## config.mk

```make
export PLATFORM = asap7
export DESIGN_NAME = button_event_ctrl_flat
export DESIGN_NICKNAME = d
export VERILOG_FILES = /design/src/rtl/button_event_ctrl_if.sv /design/src/rtl/button_event_ctrl.sv /design/src/flat_wrapper.sv
export SDC_FILE = /design/constraint.sdc
export NUM_CORES = 1
export LEC_CHECK = 0
export ABC_AREA = 1
export BUFFER_PORTS_ARGS = -buffer_cell BUFx4_ASAP7_75t_R
export CAP_MARGIN = 20
export CORE_MARGIN = 2
export CORE_UTILIZATION = 55
export CORNER = TC
export DETAILED_ROUTE_END_ITERATION = 10
export MAX_ROUTING_LAYER = M5
export PLACE_DENSITY = 0.74
export SLEW_MARGIN = 20
export SYNTH_ARGS = -nofsm -noshare
export SYNTH_HDL_FRONTEND = slang
export SYNTH_SLANG_ARGS = --single-unit
```

## constraint.sdc

```tcl
# times in ps, capacitances in fF
create_clock -name clock -period 950 [get_ports clock]
set_input_delay 95 -clock clock [delete_from_list [all_inputs] [get_ports clock]]
set_output_delay 95 -clock clock [all_outputs]
set_load 1 [all_outputs]
```

## src/rtl/button_event_ctrl_if.sv

```systemverilog
// Event stream from the button controller to the application FSM.
// A transfer happens on a clock edge where evt_valid and evt_ready are both high.
interface button_event_ctrl_if #(
  parameter int ID_W = 2
) ();
  logic            evt_valid;
  logic            evt_ready;
  logic [ID_W-1:0] evt_id;
  logic [1:0]      evt_kind;

  modport master (output evt_valid, output evt_id, output evt_kind, input evt_ready);
  modport slave  (input evt_valid, input evt_id, input evt_kind, output evt_ready);
endinterface

```

## src/rtl/button_event_ctrl.sv

```systemverilog
// Turns debounced button levels into PRESS/SHORT/LONG/REPEAT events.
// Each button has a hold-time FSM and a one-deep pending slot; a round-robin arbiter feeds one output stream.
module button_event_ctrl #(
  parameter int N_BTN      = 4,
  parameter int ID_W       = 2,
  parameter int LONG_CYC   = 50000000,
  parameter int REPEAT_CYC = 10000000,
  parameter int CNT_W      = 26
) (
  input  logic               clock,
  input  logic               reset,
  input  logic [N_BTN-1:0]   btn,
  output logic [N_BTN-1:0]   held,
  output logic [7:0]         drop_cnt,
  button_event_ctrl_if.master evt
);

  typedef enum logic [1:0] {
    ST_IDLE,
    ST_HELD,
    ST_LONG
  } state_t;

  localparam logic [1:0] KIND_PRESS  = 2'd0;
  localparam logic [1:0] KIND_SHORT  = 2'd1;
  localparam logic [1:0] KIND_LONG   = 2'd2;
  localparam logic [1:0] KIND_REPEAT = 2'd3;

  logic [N_BTN-1:0] btn_q_reg;
  logic [N_BTN-1:0] rise;
  logic [N_BTN-1:0] fall;
  logic [N_BTN-1:0] emit;
  logic [1:0]       emit_kind [N_BTN];
  logic [N_BTN-1:0] full;
  logic [1:0]       slot_kind [N_BTN];
  logic [N_BTN-1:0] dropped;

  logic [N_BTN-1:0] grant;
  logic             grant_any;
  logic [ID_W-1:0]  grant_idx;
  logic [1:0]       grant_kind;
  logic [ID_W-1:0]  rr_next;
  logic             load;

  logic             valid_reg;
  logic [ID_W-1:0]  id_reg;
  logic [1:0]       kind_reg;
  logic [ID_W-1:0]  rr_reg;
  logic [7:0]       drop_reg;
  logic [8:0]       drop_sum;

  assign rise = btn & ~btn_q_reg;
  assign fall = ~btn & btn_q_reg;

  always_ff @(posedge clock or posedge reset) begin
    if (reset) btn_q_reg <= '0;
    else       btn_q_reg <= btn;
  end

  for (genvar gi = 0; gi < N_BTN; gi++) begin : g_btn
    state_t           state_reg;
    logic [CNT_W-1:0] cnt_reg;
    logic             emit_reg;
    logic [1:0]       emit_kind_reg;
    logic             full_reg;
    logic [1:0]       slot_kind_reg;

    // Hold-time FSM; its event output is registered, so the slot sees it one cycle later.
    always_ff @(posedge clock or posedge reset) begin
      if (reset) begin
        state_reg     <= ST_IDLE;
        cnt_reg       <= '0;
        emit_reg      <= 1'b0;
        emit_kind_reg <= KIND_PRESS;
      end else begin
        emit_reg <= 1'b0;
        case (state_reg)
          ST_IDLE: begin
            if (rise[gi]) begin
              emit_reg      <= 1'b1;
              emit_kind_reg <= KIND_PRESS;
              cnt_reg       <= '0;
              state_reg     <= ST_HELD;
            end
          end
          ST_HELD: begin
            if (fall[gi]) begin
              emit_reg      <= 1'b1;
              emit_kind_reg <= KIND_SHORT;
              state_reg     <= ST_IDLE;
            end else if (cnt_reg == CNT_W'(LONG_CYC - 1)) begin
              emit_reg      <= 1'b1;
              emit_kind_reg <= KIND_LONG;
              cnt_reg       <= '0;
              state_reg     <= ST_LONG;
            end else begin
              cnt_reg <= cnt_reg + 1'b1;
            end
          end
          ST_LONG: begin
            if (fall[gi]) begin
              state_reg <= ST_IDLE;
            end else if (cnt_reg == CNT_W'(REPEAT_CYC - 1)) begin
              emit_reg      <= 1'b1;
              emit_kind_reg <= KIND_REPEAT;
              cnt_reg       <= '0;
            end else begin
              cnt_reg <= cnt_reg + 1'b1;
            end
          end
          default: state_reg <= ST_IDLE;
        endcase
      end
    end

    // A grant in the same cycle frees the slot for the incoming event.
    always_ff @(posedge clock or posedge reset) begin
      if (reset) begin
        full_reg      <= 1'b0;
        slot_kind_reg <= KIND_PRESS;
      end else if (emit_reg && (!full_reg || grant[gi])) begin
        full_reg      <= 1'b1;
        slot_kind_reg <= emit_kind_reg;
      end else if (grant[gi]) begin
        full_reg <= 1'b0;
      end
    end

    assign emit[gi]      = emit_reg;
    assign emit_kind[gi] = emit_kind_reg;
    assign full[gi]      = full_reg;
    assign slot_kind[gi] = slot_kind_reg;
    assign dropped[gi]   = emit_reg & full_reg & ~grant[gi];
  end

  assign load = !valid_reg || evt.evt_ready;

  // Round-robin search: first full slot at or after rr_reg, wrapping around.
  always_comb begin
    int idx;
    grant      = '0;
    grant_any  = 1'b0;
    grant_idx  = '0;
    grant_kind = KIND_PRESS;
    for (int k = 0; k < N_BTN; k++) begin
      idx = int'(rr_reg) + k;
      if (idx >= N_BTN) idx = idx - N_BTN;
      for (int j = 0; j < N_BTN; j++) begin
        if (j == idx && full[j] && !grant_any) begin
          grant_any  = 1'b1;
          grant_idx  = ID_W'(j);
          grant_kind = slot_kind[j];
        end
      end
    end
    for (int j = 0; j < N_BTN; j++) begin
      if (load && grant_any && grant_idx == ID_W'(j)) grant[j] = 1'b1;
    end
    rr_next = (grant_idx == ID_W'(N_BTN - 1)) ? '0 : grant_idx + 1'b1;
  end

  always_ff @(posedge clock or posedge reset) begin
    if (reset) begin
      valid_reg <= 1'b0;
      id_reg    <= '0;
      kind_reg  <= KIND_PRESS;
      rr_reg    <= '0;
    end else if (load) begin
      if (grant_any) begin
        valid_reg <= 1'b1;
        id_reg    <= grant_idx;
        kind_reg  <= grant_kind;
        rr_reg    <= rr_next;
      end else begin
        valid_reg <= 1'b0;
      end
    end
  end

  // Several buttons can lose an event in the same cycle.
  assign drop_sum = {1'b0, drop_reg} + 9'($countones(dropped));

  always_ff @(posedge clock or posedge reset) begin
    if (reset)                drop_reg <= '0;
    else if (drop_sum > 9'd255) drop_reg <= 8'd255;
    else                      drop_reg <= drop_sum[7:0];
  end

  assign held          = btn_q_reg;
  assign drop_cnt      = drop_reg;
  assign evt.evt_valid = valid_reg;
  assign evt.evt_id    = id_reg;
  assign evt.evt_kind  = kind_reg;

endmodule

```

## src/flat_wrapper.sv

```systemverilog
// flat-port wrapper written by rule: the top's interface ports become plain ports
module button_event_ctrl_flat 
#(
  parameter int N_BTN      = 4,
  parameter int ID_W       = 2,
  parameter int LONG_CYC   = 50000000,
  parameter int REPEAT_CYC = 10000000,
  parameter int CNT_W      = 26
)
  (clock, reset, btn, held, drop_cnt, evt_evt_valid, evt_evt_id, evt_evt_kind, evt_evt_ready);
  button_event_ctrl_if #(.ID_W(ID_W)) evt_i ();
  input  logic clock;
  input  logic reset;
  input  logic [N_BTN-1:0] btn;
  output logic [N_BTN-1:0] held;
  output logic [7:0] drop_cnt;
  output wire logic [$bits(evt_i.evt_valid)-1:0] evt_evt_valid;
  output wire logic [$bits(evt_i.evt_id)-1:0] evt_evt_id;
  output wire logic [$bits(evt_i.evt_kind)-1:0] evt_evt_kind;
  input wire logic [$bits(evt_i.evt_ready)-1:0] evt_evt_ready;
  assign evt_evt_valid = evt_i.evt_valid;
  assign evt_evt_id = evt_i.evt_id;
  assign evt_evt_kind = evt_i.evt_kind;
  assign evt_i.evt_ready = evt_evt_ready;
  button_event_ctrl #(.N_BTN(N_BTN), .ID_W(ID_W), .LONG_CYC(LONG_CYC), .REPEAT_CYC(REPEAT_CYC), .CNT_W(CNT_W)) u_core (.clock(clock), .reset(reset), .btn(btn), .held(held), .drop_cnt(drop_cnt), .evt(evt_i));
endmodule
```

* Yosys cells after proc, flatten, opt, wreduce, memory -nomap -nowiden
Index checks and enable logic that the tools add are counted.
Operators by class: add/sub/neg operators 16, reduce and logical (&&, ||, !) cells 95, magnitude comparators 5, muxes and demuxes 154, equal/unequal tests 55, bitwise operators 16
Operators with widths (count):
- $mux 26 | 20
- $pmux 26 s3 | 4
- $eq 3x32->1 const A | 8
- $eq 2x32->1 const A | 4
- $logic_not 32->1 | 4
- $mux 32 | 4
- $mux 2 | 63
- $add 26x1->26 const B | 4
- $eq 26x24->1 const B | 4
- $eq 26x26->1 const B | 4
- $ge 32x4->1 const B | 3
- $sub 32x4->32 const B | 3
- $mux 1 | 50
- $pmux 2 s3 | 8
- $logic_and 1x1->1 | 40
- $ne 2x1->1 const B | 12
- $logic_not 1->1 | 20
- $reduce_and 5->1 | 4
- $ne 2x2->1 const B | 8
- $reduce_and 4->1 | 4
- $eq 2x2->1 const B | 6
- $ne 3x1->1 const B | 4
- $pmux 1 s3 | 4
- $reduce_and 3->1 | 4
- other kinds (20) | 52
Word-level totals: word-level logic and storage cells 371, output and inout bits 17, input port bits 7, flip-flop bits (word level) 155

* Depth between registers and ports, before layout
Gate-level depths: netlist of the first run.
depth in word-level cells 60, gate-level depth with buffers 25, depth with buffers taken out 24

* Worst setup path before layout of the first run
No wires, ideal clock.
kind reg-to-reg, start register u_core.rr_reg[0], end register u_core.drop_reg[0] (netlist: u_core.drop_cnt[0]), slack 296.9 ps, required time 931.3 ps, clock period less this slack 653.1 ps, setup time 18.7 ps, arrival 634.4 ps, path buffers 2, stages on the path, launching flop included 25, cells stage by stage DFFASRHQNx1 -> BUFx12f -> INVx3 -> NAND3x1 -> NAND2x2 -> NOR2x2 -> NAND3x2 -> NOR3x2 -> NAND3x2 -> NOR3x2 -> NAND3x2 -> NOR2x2 -> AOI21x1 -> BUFx6f -> AOI21x1 -> NAND2x1 -> OR2x2 -> FAx1 -> NAND2x1 -> FAx1 -> NAND2x1 -> OR2x2 -> NOR2x1 -> AND3x1 -> OR2x2
Between the ends: cells in the longest elaborated chain, start to end 60, elaborated cells between the ends (all ways) 135, classes of those cells add/sub (11); order compare (5); eq/ne (15); mux (40); bitwise (8); reduce/logical (56)
Ends and longest elaborated chain:
- start, declared | line button_event_ctrl.sv:48 | logic [ID_W-1:0] rr_reg;
- start signal, assigned | line button_event_ctrl.sv:173 | rr_reg <= rr_next;
- parallel branches: the longest is 56 deep, another holds $sub 32x4->32
- $add 9x9->9 (implied by the code) (*) | line button_event_ctrl.sv:181 | assign drop_sum = {1'b0, drop_reg} + 9'($countones(dropped));
- $add 8x9->9 (*) | line button_event_ctrl.sv:181
- $gt 9x8->1 | line button_event_ctrl.sv:185 | else if (drop_sum > 9'd255) drop_reg <= 8'd255;
- $mux 8 (*) | line button_event_ctrl.sv:185
- end signal, assigned | line button_event_ctrl.sv:186 | else drop_reg <= drop_sum[7:0];
- end, declared | line button_event_ctrl.sv:49 | logic [7:0] drop_reg;
Every way passes the cells marked *. A chain may end at the register's enable or synchronous reset.

* Worst setup path after layout of the first run
start register u_core.rr_reg[0], end register u_core.drop_reg[2] (netlist: u_core.drop_cnt[2])
The elaborated chain is that of the path after synthesis.

==> results.json, run 1 <==
{
  "outcome": "completed",
  "gr-usage-all-layers_pct": 9.46,
  "die_y_um": 19.9,
  "globalRoutem3Util_pct": 14.0,
  "finalNetCount": 1257,
  "io-pin-count": 24,
  "synthesis.yosys.warnings": 1,
  "grt_start_max_net_pins": 84,
  "global_route.peak_usage_layer": "M2",
  "hold_path.class": "in2reg",
  "fin_setup_tns_ps": 0,
  "ctsRootBufferMaster": "BUFx4_ASAP7_75t_R",
  "finish.utilization_pct": 62.5,
  "groute.layer.m2.usage_pct": 18.6,
  "cp-end-kind": "flip-flop",
  "pre_antenna_drt_iters": 4,
  "sequential_element_share_of_the_synthesized_area_pct": 42.4,
  "core_region_area_um2": 247,
  "clkLatencyLatePin_ps": 85,
  "routed_via_density": 6.77,
  "detail-route-antenna-nets": 0,
  "timing.critical_path.from_type": "flip-flop",
  "number_of_clock_sinks": 155,
  "synthToLayoutAreaGrowth_pct": 11.4,
  "clk_pin_slew_ps": 17,
  "ir_worst_vdd_mv": 3.40,
  "worst-slew-pin-transition_ps": 269,
  "grt_setup_unrepaired": "false",
  "drt_wl_total_um": 2260,
  "syn-mean-instance-area_um2": 0.130,
  "numCtsBuffers": 17,
  "power_dissipated_by_switching_net_loads_mw": 0.349,
  "final_cell_area_um2": 154,
  "comb_power_share_pct": 49.7,
  "power_density_over_the_cells_nw_per_um2": 4990,
  "design.die.area_um2": 395,
  "slew_headroom_pct": 15.8,
  "vias_in_the_first_global_route": 8586,
  "port_buffers": 23,
  "share_of_the_clock_period_used_by_the_worst_path_after_layout_pct": 82.1,
  "clock_skew_ps": 6.00,
  "dp_hpwl_um": 1720,
  "globalRoute.totalOverflow": 0,
  "synthesis.instances": 1066,
  "final_cell_mix": "INVx1_ASAP7_75t_R, DFFASRHQNx1_ASAP7_75t_R, TIEHIx1_ASAP7_75t_R, AND3x1_ASAP7_75t_R, NAND2x1_ASAP7_75t_R",
  "die-width_um": 19.9,
  "wl_per_cell_um": 1.64,
  "critPathArrivalTime_ps": 844,
  "worst-setup-path-type": "reg2reg",
  "placedInstanceArea_um2": 149,
  "clock_tree_from_tritoncts": "built",
  "cellInternalPower_mw": 0.421,
  "grt_first_pass_wirelength_um": 3920,
  "drv_slew": 0,
  "drive_gt1_share_pct": 15.5,
  "post_cts.repair.setup_buffers": 0,
  "worst-path-max-fanout": 11,
  "yosys_register_bits": 155,
  "cts_htree_levels": 4,
  "seq_power_share_pct": 28.8,
  "vias": 9302,
  "row_count": 58,
  "mostFrequentLayoutCell": "INVx1_ASAP7_75t_R",
  "place_congestion": 0.623,
  "netlist_area_pre_place_um2": 138,
  "cts.repair.resized": 0,
  "clockBufferDepth": 2,
  "static-leakage-power_nw": 105,
  "number_of_flip_flops_in_the_largest_register": 104,
  "clockPowerShare_pct": 21.6,
  "first_iter_violations": 263,
  "critical_path_required_ps": 1014,
  "post-route-min-period_ps": 780,
  "antenna_cells": 0,
  "setup_viol": 0,
  "drc": 0,
  "ys_types": 42,
  "m4_usage_pct": 1.72,
  "floorplan.initialDensity_pct": 56.1,
  "hold_violations": 0,
  "netSwitchingFraction_pct": 45.3,
  "maximum_clock_frequency_mhz": 1280,
  "holdBufCountCts": 0,
  "drv_cap": 0
}
layout make-up:
type | instances | area (µm²)
Timing Repair Buffer | 24 | 2.43
Fill cell | 1331 | 92.7
Tap cell | 116 | 3.38
Inverter | 233 | 10.5
Sequential cell | 155 | 58.8
Multi-Input combinational cell | 661 | 67.6
Clock buffer | 19 | 3.72
Tie cell | 155 | 6.78
Clock inverter | 12 | 1.12
metal layers:
| layer | share of wire (%) | wire [µm] | vias to the layer above |
|---|---|---|---|
| M2 | 43 | 969 | 5224 |
| M5 | 1.1 | 25 | 0 |
| M3 | 49 | 1100 | 380 |
| M7 | 0 | 0 | - |
| M4 | 7.2 | 162 | 28 |
| M1 | - | - | 3670 |
| M6 | 0 | 0 | 0 |
logic make-up (layout without fill, tap and decap cells):
kind of cell | after synthesis | after routing | share of synthesized area [%]
adders and majority gates | 3 | 3 | 0.442
DFF | 155 | 155 | 42.4
AOI/OAI and AO/OA | 182 | 182 | 14.1
other | 1 | 155 | 0.0316
and+or+nand+nor | 463 | 463 | 32.7
xor gates and xnor gates | 13 | 13 | 1.53
buffers and inverters | 249 | 288 | 8.72
worst max-delay path: stages (launching register included):
cell                     delay [ps]
DFFASRHQNx1_ASAP7_75t_R         113
INVx3_ASAP7_75t_R                30
NAND3x1_ASAP7_75t_R              25
NAND2x2_ASAP7_75t_R              20
NOR2x2_ASAP7_75t_R               16
NAND3x2_ASAP7_75t_R              22
NOR3x2_ASAP7_75t_R               23
NAND3x2_ASAP7_75t_R              27
NOR3x2_ASAP7_75t_R               21
NAND3x2_ASAP7_75t_R              28
NOR2x2_ASAP7_75t_R               18
AOI21x1_ASAP7_75t_R              52
INVx2_ASAP7_75t_R                45
OAI21x1_ASAP7_75t_R              41
OR3x2_ASAP7_75t_R                29
FAx1_ASAP7_75t_R                 52
NAND2x1_ASAP7_75t_R              21
FAx1_ASAP7_75t_R                 32
NAND2x1_ASAP7_75t_R              20
OR2x2_ASAP7_75t_R                31
NOR2x1_ASAP7_75t_R               20
AND3x1_ASAP7_75t_R               43
OR2x2_ASAP7_75t_R                27
through the flow:
stage	hold slack (ps)	setup slack (ps)	power, mW	cells
after floorplan	54.7	297	0.569	1220
after global placement	56.6	188	0.606	1344
after detailed placement	57.0	175	0.609	1344
after CTS	15.8	170	0.774	1375
after global routing	11.3	134	0.804	1375
final	17.8	170	0.770	1375
final timing paths:
check | from | to | slack [ps] | depth (start not counted)
max | u_core.rr_reg[0] | u_core.drop_cnt[2] | 170 | 22
min | btn[2] | u_core.held[2] | 18 | 1
max reg2reg | u_core.rr_reg[0] | u_core.drop_cnt[2] | 170 | 22
min reg2reg | u_core.g_btn[0].emit_kind_reg[0] | u_core.g_btn[0].emit_kind_reg[0] | 56 | 1
max in group asynchronous | reset | u_core.g_btn[0].emit_kind_reg[0] | 702 | 3
min in group asynchronous | reset | u_core.held[2] | 54 | 2
synth_stat cells (all sizes together):
library cell | instances | area [µm²]
OR5 | 4 | 0.467
FA | 3 | 0.612
AO21 | 59 | 5.16
OR3 | 26 | 2.29
INV | 233 | 10.4
AND5 | 16 | 1.87
XNOR2 | 5 | 0.831
NAND2 | 97 | 8.78
OA21 | 40 | 4.08
NOR2 | 91 | 8.14
BUF | 16 | 1.66
AND3 | 107 | 9.36
DFFASRHQN | 155 | 58.8
OAI21 | 31 | 3.62
AND4 | 23 | 2.35
AO32 | 4 | 0.467
XOR2 | 8 | 1.28
AOI22 | 3 | 0.437
OR4 | 14 | 1.43
AO22 | 3 | 0.394
AOI21 | 23 | 2.68
OA22 | 3 | 0.437
TIEHI | 1 | 0.0437
OR2 | 8 | 0.700
AOI211 | 3 | 0.525
NAND3 | 21 | 3.76
OA211 | 10 | 1.17
AOI221 | 2 | 0.408
AO221 | 1 | 0.146
NOR3 | 14 | 2.51
AND2 | 42 | 3.67
power groups by stage:
stage / Sequential, mW / Clock, mW / Combinational, mW
2_1_floorplan: 0.213 / 0 / 0.356
3_3_place_gp: 0.225 / 0 / 0.381
3_5_place_dp: 0.225 / 0 / 0.383
4_1_cts: 0.222 / 0.168 / 0.384
5_1_grt: 0.224 / 0.175 / 0.405
6_report: 0.222 / 0.166 / 0.382
No activity file was read; power rests on OpenSTA's default activity.
==> run 2, diff against run 1 <==
Settings changed: PLACE_DENSITY 0.74 to 0.77.
Clock period 950 ps to 710 ps, I/O delays scaled along.
==> results.json, run 2 (synthesis gave the netlist of run 1 again) <==
{
  "cellInternalPower_mw": 0.597,
  "final_cell_mix": "INVx1_ASAP7_75t_R, DFFASRHQNx1_ASAP7_75t_R, TIEHIx1_ASAP7_75t_R, AND3x1_ASAP7_75t_R, NAND2x1_ASAP7_75t_R",
  "power_dissipated_by_switching_net_loads_mw": 0.464,
  "fin_setup_tns_ps": 0,
  "fillers": 1315,
  "row_count": 58,
  "numCtsBuffers": 17,
  "wl_m2_um": 940,
  "power_density_over_the_cells_nw_per_um2": 6750,
  "timing.critical_path.from_type": "flip-flop",
  "core_region_area_um2": 247,
  "vias_in_the_first_global_route": 8645,
  "worst-slew-pin-transition_ps": 155,
  "wl_m4_um": 202,
  "globalRoute.totalOverflow": 0,
  "mostFrequentLayoutCell": "INVx1_ASAP7_75t_R",
  "drc": 0,
  "gr-usage-all-layers_pct": 9.56,
  "outcome": "completed",
  "place_congestion": 0.641,
  "grt_start_max_net_pins": 113,
  "static-leakage-power_nw": 110,
  "io-pin-count": 24,
  "number_of_clock_sinks": 155,
  "finalNetCount": 1276,
  "wl_per_cell_um": 1.66,
  "port_buffers": 23,
  "critical_path.cell_chain": "BUFx5 > INVx3 > NAND3x1 > NAND2x2 > NOR2x2 > NAND3x2 > NOR3x2 > NAND3x2 > NOR3x2 > NAND3x2 > NOR2x2 > AOI21x1 > BUFx6f > AO21x1 > OR2x2 > FAx1 > NAND2x1 > FAx1 > NAND2x1 > OR2x2 > NOR2x1 > AND3x4 > OR2x2",
  "number_of_flip_flops_in_the_largest_register": 104,
  "clock_tree_from_tritoncts": "built",
  "die-width_um": 19.9,
  "critPathArrivalTime_ps": 745,
  "drt_wl_total_um": 2320,
  "setup_viol": 0,
  "share_of_the_clock_period_used_by_the_worst_path_after_layout_pct": 95.8,
  "synthToLayoutAreaGrowth_pct": 13.6,
  "drv_cap": 0,
  "die_y_um": 19.9,
  "vias": 9395,
  "reg2reg_slack_ps": 30,
  "pre_antenna_drt_iters": 4,
  "design.die.area_um2": 395,
  "cpPeakStageDelay_ps": 56,
  "first_iter_violations": 295,
  "critical_register_to_register_path_endpoint": "u_core.drop_cnt[0]",
  "comb_power_share_pct": 50.7,
  "floorplan.initialDensity_pct": 56.1,
  "maximum_clock_frequency_mhz": 1470,
  "critical_path_required_ps": 775,
  "clockPowerShare_pct": 22.6,
  "post-place-cells": 1351,
  "dp_hpwl_um": 1730,
  "post-route-min-period_ps": 680,
  "worst-path-max-fanout": 10,
  "total_power_mw": 1.06,
  "routed_via_density": 6.74,
  "ir_worst_vdd_mv": 4.43,
  "clock_skew_ps": 6.01,
  "grt_first_pass_wirelength_um": 3920,
  "seq_power_share_pct": 26.7,
  "drive_gt1_share_pct": 16.8,
  "cp-startpoint": "u_core.rr_reg[0]",
  "clk_pin_slew_ps": 17,
  "worst-setup-path-type": "reg2reg",
  "clkLatencyLatePin_ps": 86,
  "antenna_cells": 0,
  "slew_headroom_pct": 51.7,
  "hold_path.class": "in2async",
  "drv_slew": 0,
  "clockBufferDepth": 2,
  "hold_violations": 0,
  "finalWorstSetupSlack_ps": 30.1,
  "detail-route-antenna-nets": 0,
  "worst_r2r_startpoint": "u_core.rr_reg[0]",
  "netSwitchingFraction_pct": 43.8,
  "m3WireLength_um": 1150,
  "ctsRootBufferMaster": "BUFx4_ASAP7_75t_R",
  "ff2ff_path_depth": 23,
  "cts_htree_levels": 4,
  "timing.critical_path.slowest_stage_cell": "DFFASRHQNx1_ASAP7_75t_R",
  "placement.setup.worst_slack_ps": 15.2,
  "cp-end-kind": "flip-flop",
  "post_layout_nonfiller_instances": 1394
}
[run 2: critical path: cells and delay by family, from the launching register on]
| family | cells | cell delay (ps) |
|---|---|---|
| flip-flops | 1 | 56 |
| AO/OA/AOI/OAI | 2 | 56 |
| adder cells (fa/ha/maj) | 2 | 89 |
| buffers and inverters | 3 | 82 |
| AND/OR/NAND/NOR | 16 | 370 |
[run 2: metrics by stage]
stage / cell area (µm²) / util [%] / hold WS [ps]
5_1_grt: 157 / 63.7 / 5.81
3_5_place_dp: 150 / 60.8 / 57.2
2_1_floorplan: 145 / - / 54.7
4_1_cts: 156 / 63.0 / 8.76
6_report: 157 / 63.7 / 6.37
3_3_place_gp: 150 / 60.8 / 56.0
[run 2: repair_timing]
action / 4_1_cts / 5_1_grt
resized for setup: 0 / 5
setup buffers: 0 / 6
hold buffers: 4 / 0
setup endpoints to repair: 0 / 7
endpoints found under the hold margin: 4 / 0
[run 2: worst max path at each step]
stage                                     to  slack, ps  depth (start not counted)
after floorplan           u_core.drop_cnt[0]         57                         24
after global placement    u_core.drop_cnt[0]         33                         22
after detailed placement  u_core.drop_cnt[0]         15                         22
after CTS                 u_core.drop_cnt[0]          9                         22
after global routing      u_core.drop_cnt[0]       -0.4                         23
final                     u_core.drop_cnt[0]         30                         23
[run 2: layout make-up]
type	count	area, µm²	area share (%)
Multi-Input combinational cell	661	67.7	43.0
Tap cell	116	3.38	2.15
Tie cell	155	6.78	4.31
Sequential cell	155	58.8	37.4
Clock inverter	7	0.598	0.380
Clock buffer	24	4.67	2.97
Timing Repair Buffer	43	4.94	3.14
Inverter	233	10.5	6.65
[run 2: per-layer routing]
metal  global-route usage, %  vias up  part of all wire (%)
M1                         -     3709                     -
M4                      1.80       26                   8.7
M2                      18.3     5205                    41
M7                         -        -                     0
M3                      14.4      455                    50
M6                         -        0                     0
M5                      1.39        0                   1.1
[run 2: power groups by stage]
stage | clock network, mW | registers (mW) | logic, mW
detailed placement | 0 | 0.289 | 0.529
CTS | 0.242 | 0.284 | 0.531
global placement | 0 | 0.288 | 0.523
finish | 0.240 | 0.283 | 0.538
global route | 0.250 | 0.286 | 0.568
floorplan | 0 | 0.285 | 0.476
==> run 3, diff against run 2 <==
Settings changed: ABC_AREA 1 to 0.
==> results.json, run 3 <==
{
  "outcome": "completed",
  "synth_flop_cell": "DFFASRHQNx1_ASAP7_75t_R",
  "launch_instance_of_the_worst_min_delay_path": "btn[2]",
  "total_power_mw": 0.753,
  "place_congestion": 0.614,
  "synthDominantCellAreaShare_pct": 46.9,
  "hold_path.class": "in2reg",
  "register_area_um2": 58.8,
  "post-route-min-period_ps": 615,
  "critical_path.cell_chain": "AND3x1 > AO21x1 > AOI221x1 > AOI21x1 > AND2x2 > XNOR2x2 > FAx1 > NAND2x1 > FAx1 > INVx1 > OR3x1 > OR3x1 > NOR2x1 > OR2x2",
  "yosys_register_bits": 155,
  "synth-compound-area-share_pct": 13.6,
  "numCtsBuffers": 17,
  "vias": 8058,
  "yosysTopAreaCell": "DFFASRHQNx1_ASAP7_75t_R",
  "holdBufCountCts": 4,
  "vias_in_the_first_global_route": 7239,
  "worst_hold_path.endpoint": "u_core.held[2]",
  "cp-end-kind": "flip-flop",
  "netlist_area_pre_place_um2": 125,
  "drv_slew": 0,
  "placement.setup.worst_slack_ps": 100,
  "finalNetCount": 1030,
  "critical-path-top-delay-family": "simple AND/OR/NAND/NOR gates",
  "worst-path-max-fanout": 10,
  "critical_register_to_register_path_endpoint": "u_core.drop_cnt[3]",
  "number_of_cells_on_the_critical_path": 14,
  "ir_worst_vdd_mv": 2.60,
  "share_of_the_clock_period_used_by_the_worst_path_after_layout_pct": 86.6,
  "number_of_flip_flops_in_the_largest_register": 104,
  "sequential_element_share_of_the_synthesized_area_pct": 46.9,
  "drive_gt1_share_pct": 23.6,
  "post_layout_nonfiller_instances": 1143,
  "static-leakage-power_nw": 98.2,
  "design.die.area_um2": 365,
  "global_route.peak_usage_layer": "M2",
  "parity_gate_share_of_the_synthesized_area_counting_xor_and_xnor_cells_pct": 6.28,
  "critical_path.n_buffers_inverters": 1,
  "number_of_clock_sinks": 155,
  "dominant_cell_by_count_in_the_synthesized_netlist": "DFFASRHQNx1_ASAP7_75t_R",
  "cpPeakStageDelay_ps": 91,
  "die_y_um": 19.1,
  "setup_viol": 0,
  "clockBufferDepth": 2,
  "drc": 0,
  "clock_tree_from_tritoncts": "built",
  "clock_skew_ps": 6.71,
  "hold_violations": 0,
  "critPathArrivalTime_ps": 680,
  "core_region_area_um2": 223,
  "worst-slew-pin-transition_ps": 219,
  "die-width_um": 19.1,
  "synth_comb_area_leader": "simple AND/OR/NAND/NOR gates",
  "post-place-cells": 1107,
  "row_count": 55,
  "ys_types": 41,
  "grt_setup_unrepaired": "false",
  "groute.layer.m2.usage_pct": 16.2,
  "antenna_cells": 0,
  "final_cell_mix": "DFFASRHQNx1_ASAP7_75t_R, TIEHIx1_ASAP7_75t_R, INVx1_ASAP7_75t_R, AND2x2_ASAP7_75t_R, AND3x1_ASAP7_75t_R",
  "floorplan.initialDensity_pct": 56.2,
  "dp_hpwl_um": 1370,
  "clk_pin_slew_ps": 17,
  "worst_r2r_startpoint": "u_core.g_btn[3].full_reg",
  "ff2ff_path_depth": 14,
  "gr-usage-all-layers_pct": 8.54,
  "synthToLayoutAreaGrowth_pct": 12.5,
  "critical_path_required_ps": 775,
  "synth.area.top_cells": "DFFASRHQNx1_ASAP7_75t_R, AND2x2_ASAP7_75t_R, AND3x1_ASAP7_75t_R, XOR2x2_ASAP7_75t_R, OR3x1_ASAP7_75t_R",
  "synth_async_sr_flop_share_pct": 100,
  "finalWorstSetupSlack_ps": 94.8,
  "routed_via_density": 7.05,
  "m4_usage_pct": 1.67,
  "syn-mean-instance-area_um2": 0.148,
  "cp-startpoint": "u_core.g_btn[3].full_reg",
  "globalRoute.totalOverflow": 0,
  "io-pin-count": 24,
  "grt_start_max_net_pins": 95,
  "pre_antenna_drt_iters": 4,
  "grt_first_pass_wirelength_um": 3320,
  "ctsRootBufferMaster": "BUFx4_ASAP7_75t_R",
  "timing.critical_path.slowest_stage_cell": "DFFASRHQNx1_ASAP7_75t_R",
  "detail-route-antenna-nets": 0,
  "reg2reg_slack_ps": 95,
  "cts_htree_levels": 4,
  "port_buffers": 23,
  "multi_input_comb_area_um2": 60.4,
  "synth_adder_area_share_pct": 0.594,
  "drt_wl_total_um": 1920,
  "min_delay_path_depth": 2,
  "synth.cells.most_frequent": "DFFASRHQNx1_ASAP7_75t_R, INVx1_ASAP7_75t_R, AND2x2_ASAP7_75t_R",
  "maximum_clock_frequency_mhz": 1630,
  "drv_cap": 0,
  "cts.repair.resized": 0,
  "worst-setup-path-type": "reg2reg",
  "fillers": 1182,
  "synthesis.yosys.warnings": 1,
  "wl_per_cell_um": 1.68,
  "globalRoutem3Util_pct": 12.8,
  "post_cts.repair.setup_buffers": 0,
  "slew_headroom_pct": 31.7,
  "clkLatencyLatePin_ps": 86,
  "timing.critical_path.from_type": "flip-flop",
  "first_iter_violations": 256,
  "post_synthesis_share_of_cell_area_spent_on_and_or_nand_and_nor_gates_pct": 27.8,
  "fin_setup_tns_ps": 0,
  "power_density_over_the_cells_nw_per_um2": 5350,
  "synthesis.instances": 847
}
run 3: changes by cell type in the layout (fill, tap and decap cells not counted), sizes merged, moves of 24 or more:
cell	before	now
INV	240	94
NOR2	91	25
NAND2	97	51
AND3	107	65
OR3	26	56
OR4	14	44
OR2	8	34
XOR2	8	33
AND2	42	66
run 3: where the power goes:
part           switching [mW]  leakage, nW  internal (mW)
combinational           0.119         66.9          0.122
clock                  0.0986         7.33          0.133
sequential             0.0467         23.9          0.234
total                   0.264         98.2          0.489
run 3: area by class of cell:
type                    count  share of cell area (%)
multi-input cells         577                    42.9
flip-flops and latches    155                    41.7
tie cells                 155                    4.81
clock buffers              24                    3.18
inverters                  86                    2.70
well taps                 110                    2.28
repair buffers             28                    1.98
clock inverters             8                   0.476
run 3: worst reg2reg max path, stage by stage, from the launching register on:
cell and delay (ps):
DFFASRHQNx1_ASAP7_75t_R 91, AND3x1_ASAP7_75t_R 47, AO21x1_ASAP7_75t_R 54, AOI221x1_ASAP7_75t_R 51, AOI21x1_ASAP7_75t_R 38, AND2x2_ASAP7_75t_R 33
XNOR2x2_ASAP7_75t_R 39, FAx1_ASAP7_75t_R 31, NAND2x1_ASAP7_75t_R 21, FAx1_ASAP7_75t_R 39, INVx1_ASAP7_75t_R 15, OR3x1_ASAP7_75t_R 40
OR3x1_ASAP7_75t_R 42, NOR2x1_ASAP7_75t_R 27, OR2x2_ASAP7_75t_R 29
run 3: how the worst max path moves through the flow:
stage	end	slack (ps)
final	u_core.drop_cnt[3]	95
after global routing	u_core.drop_cnt[3]	62
after CTS	u_core.drop_cnt[3]	95
after detailed placement	u_core.drop_cnt[3]	100
after global placement	u_core.drop_cnt[3]	108
after floorplan	u_core.drop_cnt[3]	158
run 3: kinds of logic after synthesis:
| logic type | count (synthesis) |
|---|---|
| XOR/XNOR | 49 |
| buffers and inverters | 114 |
| other | 1 |
| flip-flops | 155 |
| adder cells (fa/ha/maj) | 4 |
| AO/OA/AOI/OAI | 147 |
| AND/OR/NAND/NOR | 377 |
run 3: metrics by stage:
step	cell area [µm²]	hold WS, ps	util, %
2_1_floorplan	132	55.2	-
3_3_place_gp	135	57.1	60.8
5_1_grt	141	9.69	63.2
4_1_cts	141	11.4	63.2
6_report	141	13.3	63.2
3_5_place_dp	135	58.1	60.8
run 3: metal layers:
layer / routed length, µm / vias to the layer above / part of all wire, %
M1: - / 3115 / -
M3: 970 / 373 / 51
M6: 0 / 0 / 0
M7: 0 / - / 0
M4: 143 / 19 / 7.5
M2: 783 / 4551 / 41
M5: 20 / 0 / 1.0
